File: src/rtl/accum_8b.sv
// accum_8b: 8-bit sequential accumulator with IDLE/RUN/DONE control.
// Optional saturation on overflow: define ACCUM_8B_SATURATE_EN.
module accum_8b (
  input  logic       clk,
  input  logic       reset,
  input  logic [7:0] in0,
  input  logic [7:0] in1,
  input  logic       sel,
  input  logic       start,
  input  logic [3:0] count,
  output logic [7:0] sum,
  output logic       busy,
  output logic       done,
  output logic       ovf
);

  typedef enum logic [1:0] {
    IDLE = 2'd0,
    RUN  = 2'd1,
    DONE = 2'd2
  } state_t;

  state_t      state_q;
  logic [7:0]  acc_q;
  logic [7:0]  acc_d;
  logic [3:0]  rem_q;
  logic        busy_q;
  logic        done_q;
  logic        ovf_q;
  logic [7:0]  mux_out;
  logic [8:0]  add9;
  logic        carry;

  // operand select and 9-bit add; carry-out drives wrap or clamp
  always_comb begin
    mux_out = sel ? in1 : in0;
    add9    = {1'b0, acc_q} + {1'b0, mux_out};
    carry   = add9[8];
`ifdef ACCUM_8B_SATURATE_EN
    acc_d   = carry ? 8'hFF : add9[7:0];
`else
    acc_d   = add9[7:0];
`endif
  end

  // control FSM with registered status outputs and accumulator
  always_ff @(posedge clk) begin
    if (reset) begin
      state_q <= IDLE;
      acc_q   <= 8'd0;
      rem_q   <= 4'd0;
      ovf_q   <= 1'b0;
      busy_q  <= 1'b0;
      done_q  <= 1'b0;
    end else begin
      unique case (state_q)
        IDLE: begin
          busy_q <= 1'b0;
          done_q <= 1'b0;
          if (start) begin
            acc_q <= 8'd0;
            ovf_q <= 1'b0;
            rem_q <= count;
            if (count != 4'd0) begin
              state_q <= RUN;
              busy_q  <= 1'b1;
            end else begin
              state_q <= DONE;
              done_q  <= 1'b1;
            end
          end
        end
        RUN: begin
          acc_q <= acc_d;
          rem_q <= rem_q - 4'd1;
          if (carry) ovf_q <= 1'b1;
          if (rem_q == 4'd1) begin
            state_q <= DONE;
            busy_q  <= 1'b0;
            done_q  <= 1'b1;
          end
        end
        DONE: begin
          state_q <= IDLE;
          busy_q  <= 1'b0;
          done_q  <= 1'b0;
        end
        default: begin
          state_q <= IDLE;
          busy_q  <= 1'b0;
          done_q  <= 1'b0;
        end
      endcase
    end
  end

  assign sum  = acc_q;
  assign busy = busy_q;
  assign done = done_q;
  assign ovf  = ovf_q;

endmodule

File: config.mk
export PLATFORM = asap7
export DESIGN_NAME = accum_8b
export DESIGN_NICKNAME = d
export VERILOG_FILES = /design/src/rtl/accum_8b.sv
export SDC_FILE = /design/constraint.sdc
export NUM_CORES = 1
export LEC_CHECK = 0
export BUFFER_PORTS_ARGS = -buffer_cell BUFx2_ASAP7_75t_R
export CORE_MARGIN = 2
export CORE_UTILIZATION = 35
export CORNER = BC
export CTS_CLUSTER_SIZE = 10
export DETAILED_ROUTE_END_ITERATION = 10
export HOLD_SLACK_MARGIN = 12.0
export SYNTH_ARGS = -nofsm -noshare
export SYNTH_HDL_FRONTEND = slang
export SYNTH_SLANG_ARGS = --single-unit
File: constraint.sdc
# times in ps, capacitances in fF
create_clock -name clk -period 285 [get_ports clk]
set_input_delay 42.75 -clock clk [delete_from_list [all_inputs] [get_ports clk]]
set_output_delay 42.75 -clock clk [all_outputs]
set_load 2 [all_outputs]
### Word level (Yosys, flattened, before mapping)

Cells that the tools add are included.

| storage, ports and cells | value |
|---|---|
| flip-flop bits (word level) | 17 |
| bits of input ports | 24 |
| word-level logic and storage cells | 39 |

| cells by class | value |
|---|---|
| $add $sub $neg | 2 |
| equal/unequal tests | 5 |
| mux-type cells | 20 |
| reduce and logical (&&, ||, !) cells | 6 |

Operators with widths:

| kind | number |
|---|---|
| $mux W8 | 2 |
| $pmux W8 S2 | 1 |
| $add A8 B8 Y9 | 1 |
| $mux W1 | 8 |
| $pmux W4 S2 | 1 |
| $mux W2 | 3 |
| $ne A2 B2 Y1 const B | 3 |
| $pmux W1 S2 | 3 |
| $eq A4 B1 Y1 const B | 1 |
| $mux W4 | 1 |
| $pmux W2 S2 | 1 |
| $reduce_and A2 Y1 | 2 |
| $reduce_bool A4 Y1 | 1 |
| $sub A4 B1 Y4 const B | 1 |
| $reduce_and A3 Y1 | 1 |
| $eq A2 B1 Y1 const B | 1 |
| $logic_not A2 Y1 | 1 |
| $reduce_bool A2 Y1 | 1 |

### Longest topological paths before layout

Gate-level depths: netlist (run 1).

| depth | value |
|---|---|
| word-level depth | 4 |
| mapped depth | 12 |

### Worst setup path after synthesis (run 1)

Ideal clock, no wire load.

| timing path | value |
|---|---|
| path type | input port to flip-flop |
| start | input sel |
| end | register acc_q[5], in the netlist sum[5] |
| library setup time | 15.3 ps |
| arrival time | 255.6 ps |
| path slack | 14.1 ps |
| cell stages on the path | 12 |
| buffers on the path | 1 |
| cells stage by stage | BUFx6f > AND2x2 > AOI21x1 > NOR2x1 > FAx1 > INVx1 > FAx1 > MAJx2 > MAJx2 > XNOR2x2 > AO21x1 > AND3x1 |

| on the way | value |
|---|---|
| word-level cells in the longest chain between the ends | 3 |

RTL lines:

| what | line | text |
|---|---|---|
| start: declaration | 8 | `input logic sel,` |
| $mux W8 | 36 | `mux_out = sel ? in1 : in0;` |
| $add A8 B8 Y9 | 37 | `add9 = {1'b0, acc_q} + {1'b0, mux_out};` |
| $pmux W8 S2 | 56 | `unique case (state_q)` |
| end signal: assignment | 50 | `acc_q <= 8'd0;` |
| end signal: assignment | 61 | `acc_q <= 8'd0;` |
| end signal: assignment | 74 | `acc_q <= acc_d;` |
| end: declaration | 24 | `logic [7:0] acc_q;` |

Every way passes these cells.
A chain may end at the register's enable or synchronous reset.

### Worst setup path in the final report (run 1)

| timing path | value |
|---|---|
| start | input sel |
| end | register ovf_q, in the netlist ovf |

| on the way | value |
|---|---|
| word-level cells in the longest chain between the ends | 4 |

RTL lines:

| what | line | text |
|---|---|---|
| $mux W8 | 36 |  |
| $add A8 B8 Y9 | 37 |  |
| $ne A2 B2 Y1 (no line) | n/a |  |
| $reduce_and A3 Y1 (no line) | n/a |  |
| end signal: assignment | 52 | `ovf_q <= 1'b0;` |
| end signal: assignment | 62 | `ovf_q <= 1'b0;` |
| end signal: assignment | 76 | `if (carry) ovf_q <= 1'b1;` |
| end: declaration | 29 | `logic ovf_q;` |

Every way passes these cells.

==> impl_summary.log, run 1 <==
INFO  metric run_status = completed
INFO  metric worst_hold_startpoint = reset
INFO  metric timing_worst_slew_pin_value = 96.2 ps
INFO  metric synth_async_sr_flop_share = 0%
INFO  metric drt-total-wl = 400 um
INFO  metric cts_hold_buf = 0
INFO  metric finish.net_count = 232
INFO  metric cp_common_cell = OA211x2
INFO  metric critical_path.startpoint_type = primary input
INFO  metric category_of_the_worst_setup_path_capture_point = register
INFO  metric p_leak = 14.6 nW
INFO  metric grt.total_usage = 3.68%
INFO  metric power = 265 uW
INFO  metric drt_pass1_iterations = 3
INFO  metric timing.hold.worst.class = primary input to register
INFO  metric crit_path_cell_trace = BUFx2 -> INVx1 -> AOI21x1 -> NOR2x1 -> FAx1 -> OA211x2 -> OR4x1 -> OA211x2 -> OA22x2 -> OA211x2 -> AOI211x1
INFO  metric finalWeightedCongestion = slightly above 0.5
INFO  metric dominantRegCellSynth = DFFHQNx1
INFO  metric clk_latency = 33 ps
INFO  metric ys_top_cells_by_count = 26 x INVx1, 18 x AO21x1, 17 x DFFHQNx1, 15 x AND2x2, 11 x NAND2x1
INFO  metric area_growth = 20.9%
INFO  metric unrepaired_setup_endpoints_after_global_routing = no
INFO  metric critPathRequiredTime = a little over 300 ps
INFO  metric placementRows = 26
INFO  metric start_util = roughly 37%
INFO  metric die_w = between 10 and 15 um
INFO  metric tritoncts_clock_tree = built
INFO  metric skew = 2.49 ps
INFO  metric yosys-top-cells-area = DFFHQNx1 26%, AO21x1 8.2%, AND2x2 6.8%
INFO  metric synth_cell_types = 29
INFO  metric cts-buffers-inserted = 3
INFO  metric crit_fanout = 4
INFO  metric max_freq = approximately 4100 MHz
INFO  metric avgRoutedWirePerCell = 1.56 um
INFO  metric detailedPlacementHpwl = 329 um
INFO  metric power.density_cell_area = 11400 nW/um^2
INFO  metric grt_pass1_wl = 653 um
INFO  metric timing.reg2reg.worst_path_depth = 8
INFO  metric dpl.cell_count = 253
INFO  metric yosysTopAreaCellShare = 25.7%
INFO  metric syn_area_per_cell = 0.114 sq um
INFO  metric fin_tns_setup = 0 ps
INFO  metric clkTransAtPathRegs = roughly 22 ps
INFO  metric m4WireLength = 20 um
INFO  metric grt_max_degree = 16
INFO  metric core-area = around 52 sq um
INFO  metric most_instantiated_library_cell_after_synthesis = INVx1
INFO  metric worst_slew_margin_rel = between 60% and 70%
INFO  metric grt.overflow.total = 0
INFO  metric worst_ir_drop_vdd = 2.87 mV
INFO  metric worst-path-buf-inv = 2
INFO  metric routed-via-count = approximately 1500
INFO  metric drt_m2_wl = approximately 150 um
INFO  metric routed_via_density = 5.89
INFO  metric die_height = around 11 um
INFO  metric syn-instance-count = 170
INFO  metric finalNonFillerCells = 257
INFO  metric critical_path.max_stage_delay = 32 ps
INFO  metric post-route-drc-count = 0
INFO  metric cts.root.buffer_cell = BUFx2
INFO  metric slew_violations = 0
INFO  metric worst_path_max_delay_cell = OA211x2
INFO  metric routed-wl-m3 = 196 um
INFO  metric post-route-period-util = a little over four fifths
INFO  metric finish.utilization = 45.3%
INFO  metric ys_warn_count = 1
INFO  metric worst_path_arrival = 262 ps
INFO  metric final_hold_viol_count = 0
INFO  metric clock-sinks = 17
INFO  metric critical-path-top-delay-family = compound AO/OA/AOI/OAI gates
INFO  metric synthesis.area = approximately 19 sq um
INFO  metric pin_count = 35
INFO  metric startpoint_of_the_worst_register_to_register_path = sum[1]
INFO  metric post_cts.repair.setup_buffers = 0
INFO  metric cts_buffer_depth = 2
INFO  metric highest_metal_layer_with_signal_wires = M5
INFO  metric post-synth-top-area-cell = DFFHQNx1
INFO  metric ctsHtreeMaxLevel = 1
INFO  metric ys_seq_area_share = 25.7%
INFO  metric ant_nets = 0
INFO  metric setup_viol_count_final = 0
INFO  metric postSynthNetCount = 196
INFO  metric final_layout_size_suffix_gt1_share = 41.0%
INFO  metric whs_path_depth = 2
INFO  metric timing.reg2reg.setup_slack = about 47 ps
INFO  metric critical_r2r_capture = ovf
INFO  metric buffer_ports.inserted = 34
INFO  metric first_global_vias = 1503
INFO  metric insertedDiodeCount = 0
INFO  metric synth.ff_latch_count = 17
INFO  metric max_cap_viol_count = 0
INFO  metric drt_iter0_markers = 42
INFO  metric die_area = around 130 sq um
INFO  metric layout_min_cycle_time = 242 ps
INFO  metric worstSetupPathType = primary input to register
INFO  metric cts-resized-gates = 0
INFO  metric holdPathEnd = rem_q[2]
## worst max-delay path by stage
stage / start / end / slack (ps) / cells after the start
global placement: sel / sum[5] / 10 / 12
finish: sel / ovf / 43 / 11
detailed placement: sel / sum[5] / 8 / 12
global route: sel / ovf / 39 / 11
floorplan: sel / sum[5] / 14 / 12
CTS: sel / ovf / 44 / 11
## state kept, by name, indices dropped and copies added (netlist names)
register and cells:
busy 1, done 1, rem_q 4, ovf 1
sum 8, state_q 2
## stage by stage
stage / setup slack (ps) / hold WS [ps] / area (sq um)
after global routing: 39.5 / 31.2 / 23.4
after floorplan: 14.1 / 47.0 / 19.3
after global placement: 9.55 / 46.2 / 23.1
after detailed placement: 7.85 / 46.2 / 23.1
after CTS: 43.6 / 30.1 / 23.4
final: 42.8 / 31.2 / 23.4
## cell type report
| type | count | area (sq um) |
|---|---|---|
| Tap cell | 52 | 1.52 |
| Fill cell | 298 | 28.2 |
| Inverter | 26 | 1.14 |
| Multi-Input combinational cell | 121 | 12.7 |
| Clock buffer | 4 | 0.292 |
| Sequential cell | 17 | 4.96 |
| Timing Repair Buffer | 37 | 2.74 |
## power breakdown
part	switching, mW	internal (mW)	total, mW
clock	0.0283	0.0188	0.0471
combinational	0.0513	0.0547	0.106
sequential	0.0103	0.102	0.112
total	0.0898	0.175	0.265
## cell families (layout without fill, tap and decap cells)
group / Yosys count / after routing / synth area share [%]
flip-flops: 17 / 17 / 25.7
AND/OR/NAND/NOR: 61 / 61 / 28.8
XOR/XNOR: 6 / 6 / 4.98
adder cells (fa/ha/maj): 5 / 5 / 4.15
AO/OA/AOI/OAI: 49 / 49 / 27.9
buffers and inverters: 32 / 67 / 8.53
## cell usage in the layout, fill, tap and decap left out, types with 5 or more instances in the layout
| cell type | n |
|---|---|
| XNOR2x2 | 5 |
| AO21x1 | 18 |
| OA21x2 | 7 |
| DFFHQNx1 | 17 |
| INVx1 | 26 |
| AOI21x1 | 9 |
| NAND2x1 | 11 |
| AND2x2 | 15 |
| NOR2x1 | 6 |
| AND3x1 | 8 |
| OA211x2 | 6 |
| BUFx2 | 38 |
| OR4x1 | 5 |
| OR3x1 | 8 |
## layer usage
layer | up-vias | global-route usage [%]
M1 | 643 | -
M6 | 0 | 0
M7 | - | 0
M3 | 55 | 7.39
M2 | 786 | 7.12
M5 | 0 | 1.90
M4 | 29 | 1.55
## worst register-to-register path, stage delays in order, from the launching register on
cell      delay, ps
DFFHQNx1         42
INVx1            16
FAx1             20
OA211x2          32
OR4x1            31
OA211x2          29
OA22x2           22
OA211x2          24
AOI211x1         10
Power figures use the tool's default switching activity.
==> run 2: changes to the inputs <==
--- a/config.mk
+++ b/config.mk
@@ -5,6 +5,7 @@
 export SDC_FILE = /design/constraint.sdc
 export NUM_CORES = 1
 export LEC_CHECK = 0
+export ABC_AREA = 1
 export BUFFER_PORTS_ARGS = -buffer_cell BUFx2_ASAP7_75t_R
 export CORE_MARGIN = 2
 export CORE_UTILIZATION = 35
==> constraint.sdc (replaced) <==
# times in ps, capacitances in fF
create_clock -name clk -period 200 [get_ports clk]
set_input_delay 30 -clock clk [delete_from_list [all_inputs] [get_ports clk]]
set_output_delay 30 -clock clk [all_outputs]
set_load 2 [all_outputs]
==> run 2 against run 1 <==
First-iteration DRC count is 100% lower; sequential share of layout area fell by 2.4 points; worst hold slack got worse by 10 ps; clock skew up 1.2 ps; synthesized area is 9.1% higher; wire length up 4.8%; critical path type unchanged; combinational power up 71%; critical path depth is 1 higher.
==> impl_summary.log, run 2 <==
INFO  metric clock-sinks = 17
INFO  metric synth_cell_types = 28
INFO  metric detailed_place.area = 25.6 sq um
INFO  metric finish.utilization = 45.4%
INFO  metric most_instantiated_library_cell_after_synthesis = INVx1
INFO  metric die_height = 11.8 um
INFO  metric startpoint_of_the_worst_register_to_register_path = sum[0]
INFO  metric pin_count = 35
INFO  metric synth-adder-area-share = 2.56%
INFO  metric cts-buffers-inserted = 3
INFO  metric setup_viol_count_final = 0
INFO  metric synth_comb_area_leader = compound AO/OA/AOI/OAI gates
INFO  metric worst_path_arrival = 218 ps
INFO  metric grt.overflow.total = 0
INFO  metric clk_latency = roughly 35 ps
INFO  metric yosys-top-cells-area = DFFHQNx1 24%, AOI21x1 14%, NAND2x1 9.5%
INFO  metric ys_seq_area_share = 23.5%
INFO  metric cts.root.buffer_cell = BUFx2
INFO  metric p_leak = 16.5 nW
INFO  metric timing.reg2reg.worst_path_depth = 10
INFO  metric placement.setup.worst_slack = -36.0 ps
INFO  metric area_growth = 24.8%
INFO  metric timing.critical_path.from = sel
INFO  metric ys_top_cells_by_count = 39 x INVx1, 25 x AOI21x1, 23 x NAND2x1, 17 x DFFHQNx1, 14 x AND2x2
INFO  metric timing.hold.worst.class = primary input to register
INFO  metric critical_path.startpoint_type = primary input
INFO  metric synthesis.area = 21.1 sq um
INFO  metric ant_nets = 0
INFO  metric worstSetupPathType = primary input to register
INFO  metric drt-total-wl = 419 um
INFO  metric die_w = 11.8 um
INFO  metric final_hold_viol_count = 0
INFO  metric synth_compound_gate_area_share = about a third
INFO  metric detailedPlacementHpwl = about 360 um
INFO  metric routed-via-count = approximately 1700
INFO  metric critical_r2r_capture = sum[6]
INFO  metric timing.reg2reg.setup_slack = approximately 10 ps
INFO  metric buffer_ports.inserted = 34
INFO  metric drt_iter0_markers = 0
INFO  metric timing_worst_slew_pin_value = 57.7 ps
INFO  metric crit_fanout = 4
INFO  metric die_area = 138 sq um
INFO  metric first_global_vias = 1551
INFO  metric syn_area_per_cell = 0.113 sq um
INFO  metric worst_ir_drop_vdd = 3.32 mV
INFO  metric timing.critical_path.to = sum[3]
INFO  metric drt_m2_wl = 171 um
INFO  metric grt_max_degree = 13
INFO  metric critPathRequiredTime = 226 ps
INFO  metric finalWeightedCongestion = approximately 0.51
INFO  metric synth_xor_xnor_area_share = 1.59%
INFO  metric grt_pass1_wl = 682 um
INFO  metric cts-resized-gates = 0
INFO  metric unrepaired_setup_endpoints_after_global_routing = yes
INFO  metric dominantRegCellSynth = DFFHQNx1
INFO  metric final.setup.worst_slack = 8.27 ps
INFO  metric postSynthNetCount = 213
INFO  metric final_cell_area = 26.3 sq um
INFO  metric layout_min_cycle_time = approximately 190 ps
INFO  metric avgRoutedWirePerCell = 1.44 um
INFO  metric start_util = 36.4%
INFO  metric syn-instance-count = 187
INFO  metric max_cap_viol_count = 0
INFO  metric cts_buffer_depth = 2
INFO  metric max_freq = 5220 MHz
INFO  metric slew_violations = 0
INFO  metric ctsHtreeMaxLevel = 1
INFO  metric m4WireLength = roughly 35 um
INFO  metric yosysTopAreaCellShare = 23.5%
INFO  metric placementRows = 28
INFO  metric ys_warn_count = 1
INFO  metric routed_via_density = 5.67
INFO  metric tritoncts_clock_tree = built
INFO  metric synth.ff_latch_count = 17
INFO  metric drt_pass1_iterations = 1
INFO  metric synth_async_sr_flop_share = 0%
INFO  metric finish.net_count = 262
INFO  metric post-route-drc-count = 0
INFO  metric insertedDiodeCount = 0
INFO  metric highest_metal_layer_with_signal_wires = M5
INFO  metric category_of_the_worst_setup_path_capture_point = register
INFO  metric skew = 3.64 ps
INFO  metric post_synth_and_or_nand_nor_area_fraction = 26.5%
INFO  metric largest_register_ffs = 8
INFO  metric worst_slew_margin_rel = 82.0%
INFO  metric run_status = completed
INFO  metric nFillCells = 342
INFO  metric layout_common_cells = 38 x INVx1, 38 x BUFx2, 25 x AOI21x1
INFO  metric grt.total_usage = 3.74%
INFO  metric routed-wl-m3 = 184 um
INFO  metric post-synth-top-area-cell = DFFHQNx1
INFO  metric final_layout_size_suffix_gt1_share = 39.6%
INFO  metric post-route-period-util = 95.9%
INFO  metric power.density_cell_area = roughly 16000 nW/um^2
INFO  metric clkTransAtPathRegs = 25 ps
INFO  metric core-area = 58.0 sq um
==> run 2: metrics by stage <==
step / cells / total power [mW] / hold slack (ps) / TNS [ps]
after floorplan: 187 / 0.305 / 35.1 / -203
after global placement: 284 / 0.339 / 36.3 / -185
after detailed placement: 284 / 0.340 / 36.8 / -197
after CTS: 289 / 0.436 / 20.2 / 0
after global routing: 291 / 0.450 / 20.3 / -0.109
final: 291 / 0.434 / 20.9 / 0
==> run 2: area by class of cell <==
class                   instances  area (sq um)  area share, %
clock buffers                   4         0.452           1.72
inverters                      41          1.88           7.15
multi-input cells             123          13.5           51.2
repair buffers                 50          3.92           14.9
flip-flops and latches         17          4.96           18.8
well taps                      56          1.63           6.21
==> run 2: cell families after synthesis <==
| group | Yosys count |
|---|---|
| AO/OA/AOI/OAI | 61 |
| AND/OR/NAND/NOR | 57 |
| buffers and inverters | 47 |
| flip-flops | 17 |
| adder cells (fa/ha/maj) | 3 |
| XOR/XNOR | 2 |
==> run 2: how the worst min path moves through the flow <==
stage / from / end / depth (start not counted)
2_1_floorplan: ovf / ovf / 1
3_3_place_gp: ovf / ovf / 1
3_5_place_dp: ovf / ovf / 1
4_1_cts: count[1] / rem_q[1] / 4
5_1_grt: count[1] / rem_q[1] / 4
6_report: reset / sum[7] / 3
==> run 2: report_power, final <==
part	switching, mW	internal [mW]	total (mW)
logic	0.102	0.0795	0.181
registers	0.00889	0.145	0.154
clock network	0.0444	0.0540	0.0985
==> run 2: worst max-delay path, stage by stage <==
cell and delay [ps]:
BUFx2 18, AND2x4 17, AOI21x1 11, NOR2x1 14, FAx1 24, INVx1 14, FAx1 21, INVx1 16
AOI21x1 11, OA21x2 16, AO21x1 11, AND2x2 14
==> run 2: routing by layer <==
layer | GRT usage, % | vias to the layer above
M7 | 0 | -
M6 | 0 | 0
M5 | 2.09 | 0
M4 | 1.42 | 21
M3 | 6.83 | 64
M2 | 8.02 | 884
M1 | - | 681
==> run 2: repair_timing <==
item                                   CTS  global route
hold buffers                             1             0
setup endpoints to repair                0             2
endpoints found under the hold margin    5             0
setup buffers                            0             2
==> run 3: changes to the inputs <==
--- a/config.mk
+++ b/config.mk
@@ -7,12 +7,15 @@
 export LEC_CHECK = 0
 export ABC_AREA = 1
 export BUFFER_PORTS_ARGS = -buffer_cell BUFx2_ASAP7_75t_R
+export CELL_PAD_IN_SITES_DETAIL_PLACEMENT = 2
+export CELL_PAD_IN_SITES_GLOBAL_PLACEMENT = 2
 export CORE_MARGIN = 2
-export CORE_UTILIZATION = 35
+export CORE_UTILIZATION = 30
 export CORNER = BC
 export CTS_CLUSTER_SIZE = 10
 export DETAILED_ROUTE_END_ITERATION = 10
 export HOLD_SLACK_MARGIN = 12.0
+export PLACE_DENSITY_LB_ADDON = 0.1
 export SYNTH_ARGS = -nofsm -noshare
 export SYNTH_HDL_FRONTEND = slang
 export SYNTH_SLANG_ARGS = --single-unit
==> run 3 against run 2 <==
First-iteration DRC count rose by 10; register-to-register slack got worse by 5 ps; sequential power barely moved; fmax fell by 1.3%; power fell by 4.8%; non-clock buffer count rose by 5; wire length rose by 21%; flip-flop and latch count did not move.
==> impl_summary.log, run 3 (synthesis gave the netlist of run 2 again) <==
INFO  metric run_status = completed
INFO  metric detailedPlacementHpwl = around 460 um
INFO  metric crit_fanout = 2
INFO  metric start_util = 31.3%
INFO  metric ctsHtreeMaxLevel = 1
INFO  metric critical_path.startpoint_type = register
INFO  metric die_w = 12.4 um
INFO  metric finalNonFillerCells = 300
INFO  metric layout_min_cycle_time = 194 ps
INFO  metric drt_pass1_iterations = 2
INFO  metric worst_path_arrival = 223 ps
INFO  metric max_freq = 5150 MHz
INFO  metric timing_worst_slew_pin_value = 58.1 ps
INFO  metric final.setup.worst_slack = just under 6 ps
INFO  metric post-route-period-util = between 90% and 100%
INFO  metric fin_tns_setup = 0 ps
INFO  metric finish.utilization = 39.7%
INFO  metric category_of_the_worst_setup_path_capture_point = register
INFO  metric routed-via-count = 1635
INFO  metric grt_max_degree = 12
INFO  metric clock-sinks = 17
INFO  metric grt.overflow.total = 0
INFO  metric setup_viol_count_final = 0
INFO  metric drt_iter0_markers = 10
INFO  metric dpl.cell_count = 293
INFO  metric routed_via_density = 5.45
INFO  metric final_hold_viol_count = 0
INFO  metric critical_path.max_stage_delay = 44 ps
INFO  metric power = approximately 410 uW
INFO  metric cts-buffers-inserted = 3
INFO  metric worst_ir_drop_vdd = 2.95 mV
INFO  metric post-route-drc-count = 0
INFO  metric finalWeightedCongestion = between 0.5 and 0.6
INFO  metric routed-wl-m3 = 269 um
INFO  metric m4WireLength = 30 um
INFO  metric clkTransAtPathRegs = 23 ps
INFO  metric cts.root.buffer_cell = BUFx2
INFO  metric insertedDiodeCount = 0
INFO  metric first_global_vias = 1789
INFO  metric slew_violations = 0
INFO  metric worst_slew_margin_rel = 81.9%
INFO  metric ant_nets = 0
INFO  metric drt-total-wl = 507 um
INFO  metric area_growth = 26.7%
INFO  metric timing.hold.worst.class = primary input to register
INFO  metric grt.total_usage = 4.21%
INFO  metric core-area = roughly 67 sq um
INFO  metric skew = between 2 and 3 ps
INFO  metric final_layout_size_suffix_gt1_share = 40.8%
INFO  metric tritoncts_clock_tree = built
INFO  metric unrepaired_setup_endpoints_after_global_routing = yes
INFO  metric clk_latency = 34 ps
INFO  metric critPathRequiredTime = 229 ps
INFO  metric pin_count = 35
INFO  metric avgRoutedWirePerCell = 1.69 um
INFO  metric max_cap_viol_count = 0
INFO  metric die_height = 12.4 um
INFO  metric layout_common_cells = 38 x INVx1, 38 x BUFx2, 25 x AOI21x1
INFO  metric power.density_cell_area = about 15000 nW/um^2
INFO  metric worstSetupPathType = register to register
INFO  metric finish.net_count = 267
INFO  metric placementRows = 30
INFO  metric drt_m2_wl = about 170 um
INFO  metric crit_path_cell_trace = NOR2x1 -> FAx1 -> BUFx3 -> AND2x4 -> INVx2 -> OAI21x1 -> AOI21x1 -> BUFx3 -> AOI21x1 -> OA21x2 -> OA21x2
INFO  metric buffer_ports.inserted = 34
INFO  metric p_leak = 16.8 nW
INFO  metric die_area = 153 sq um
INFO  metric cts_buffer_depth = 2
INFO  metric grt_pass1_wl = between 800 and 900 um
INFO  metric worst_path_max_delay_cell = DFFHQNx1
INFO  metric largest_register_ffs = 8
INFO  metric placement.setup.worst_slack = -38.5 ps
==> run 3: report_power, final <==
part	switching (mW)	internal, mW	leakage [nW]
clock	0.0428	0.0268	0.174
combinational	0.105	0.0840	13.8
sequential	0.00892	0.145	2.77
total	0.157	0.256	16.8
==> run 3: worst paths after layout <==
path | from | endpoint | slack (ps) | cells past startpoint
worst min register to register | ovf | ovf | 37 | 1
worst min-delay path | reset | sum[6] | 21 | 3
worst max-delay path | sum[0] | sum[4] | 6 | 11
worst max register to register | sum[0] | sum[4] | 6 | 11
==> run 3: timing repair <==
action | in CTS | in global routing
pin swaps | 1 | 6
resized for setup | 0 | 2
cloned | 0 | 0
hold buffers | 1 | 0
setup endpoints to repair | 1 | 3
endpoints found under the hold margin | 4 | 0
setup buffers | 0 | 2
==> run 3: worst max-delay path, delay by kind of cell (launching register included) <==
family | cells | cell delay, ps
compound gates | 5 | 55
fa+ha+maj | 1 | 21
buf+inv | 3 | 41
flops | 1 | 44
simple gates | 2 | 28
==> run 3: per-layer routing <==
layer  track usage [%]  share of wire [%]
M4                1.49                5.9
M6                   0                  0
M7                   0                  0
M2                7.32                 34
M3                9.62                 53
M5                1.82                6.5
==> run 3: layout make-up <==
type	instances	area, sq um
Multi-Input combinational cell	123	13.5
Fill cell	474	40.6
Clock buffer	4	0.292
Inverter	41	1.88
Tap cell	60	1.75
Timing Repair Buffer	55	4.32
Sequential cell	17	4.96
==> run 3: through the flow <==
step / area, sq um / hold slack [ps]
2_1_floorplan: 21.4 / 35.1
3_3_place_gp: 26.1 / 36.3
3_5_place_dp: 26.1 / 36.4
4_1_cts: 26.5 / 21.0
5_1_grt: 26.7 / 20.8
6_report: 26.7 / 21.2
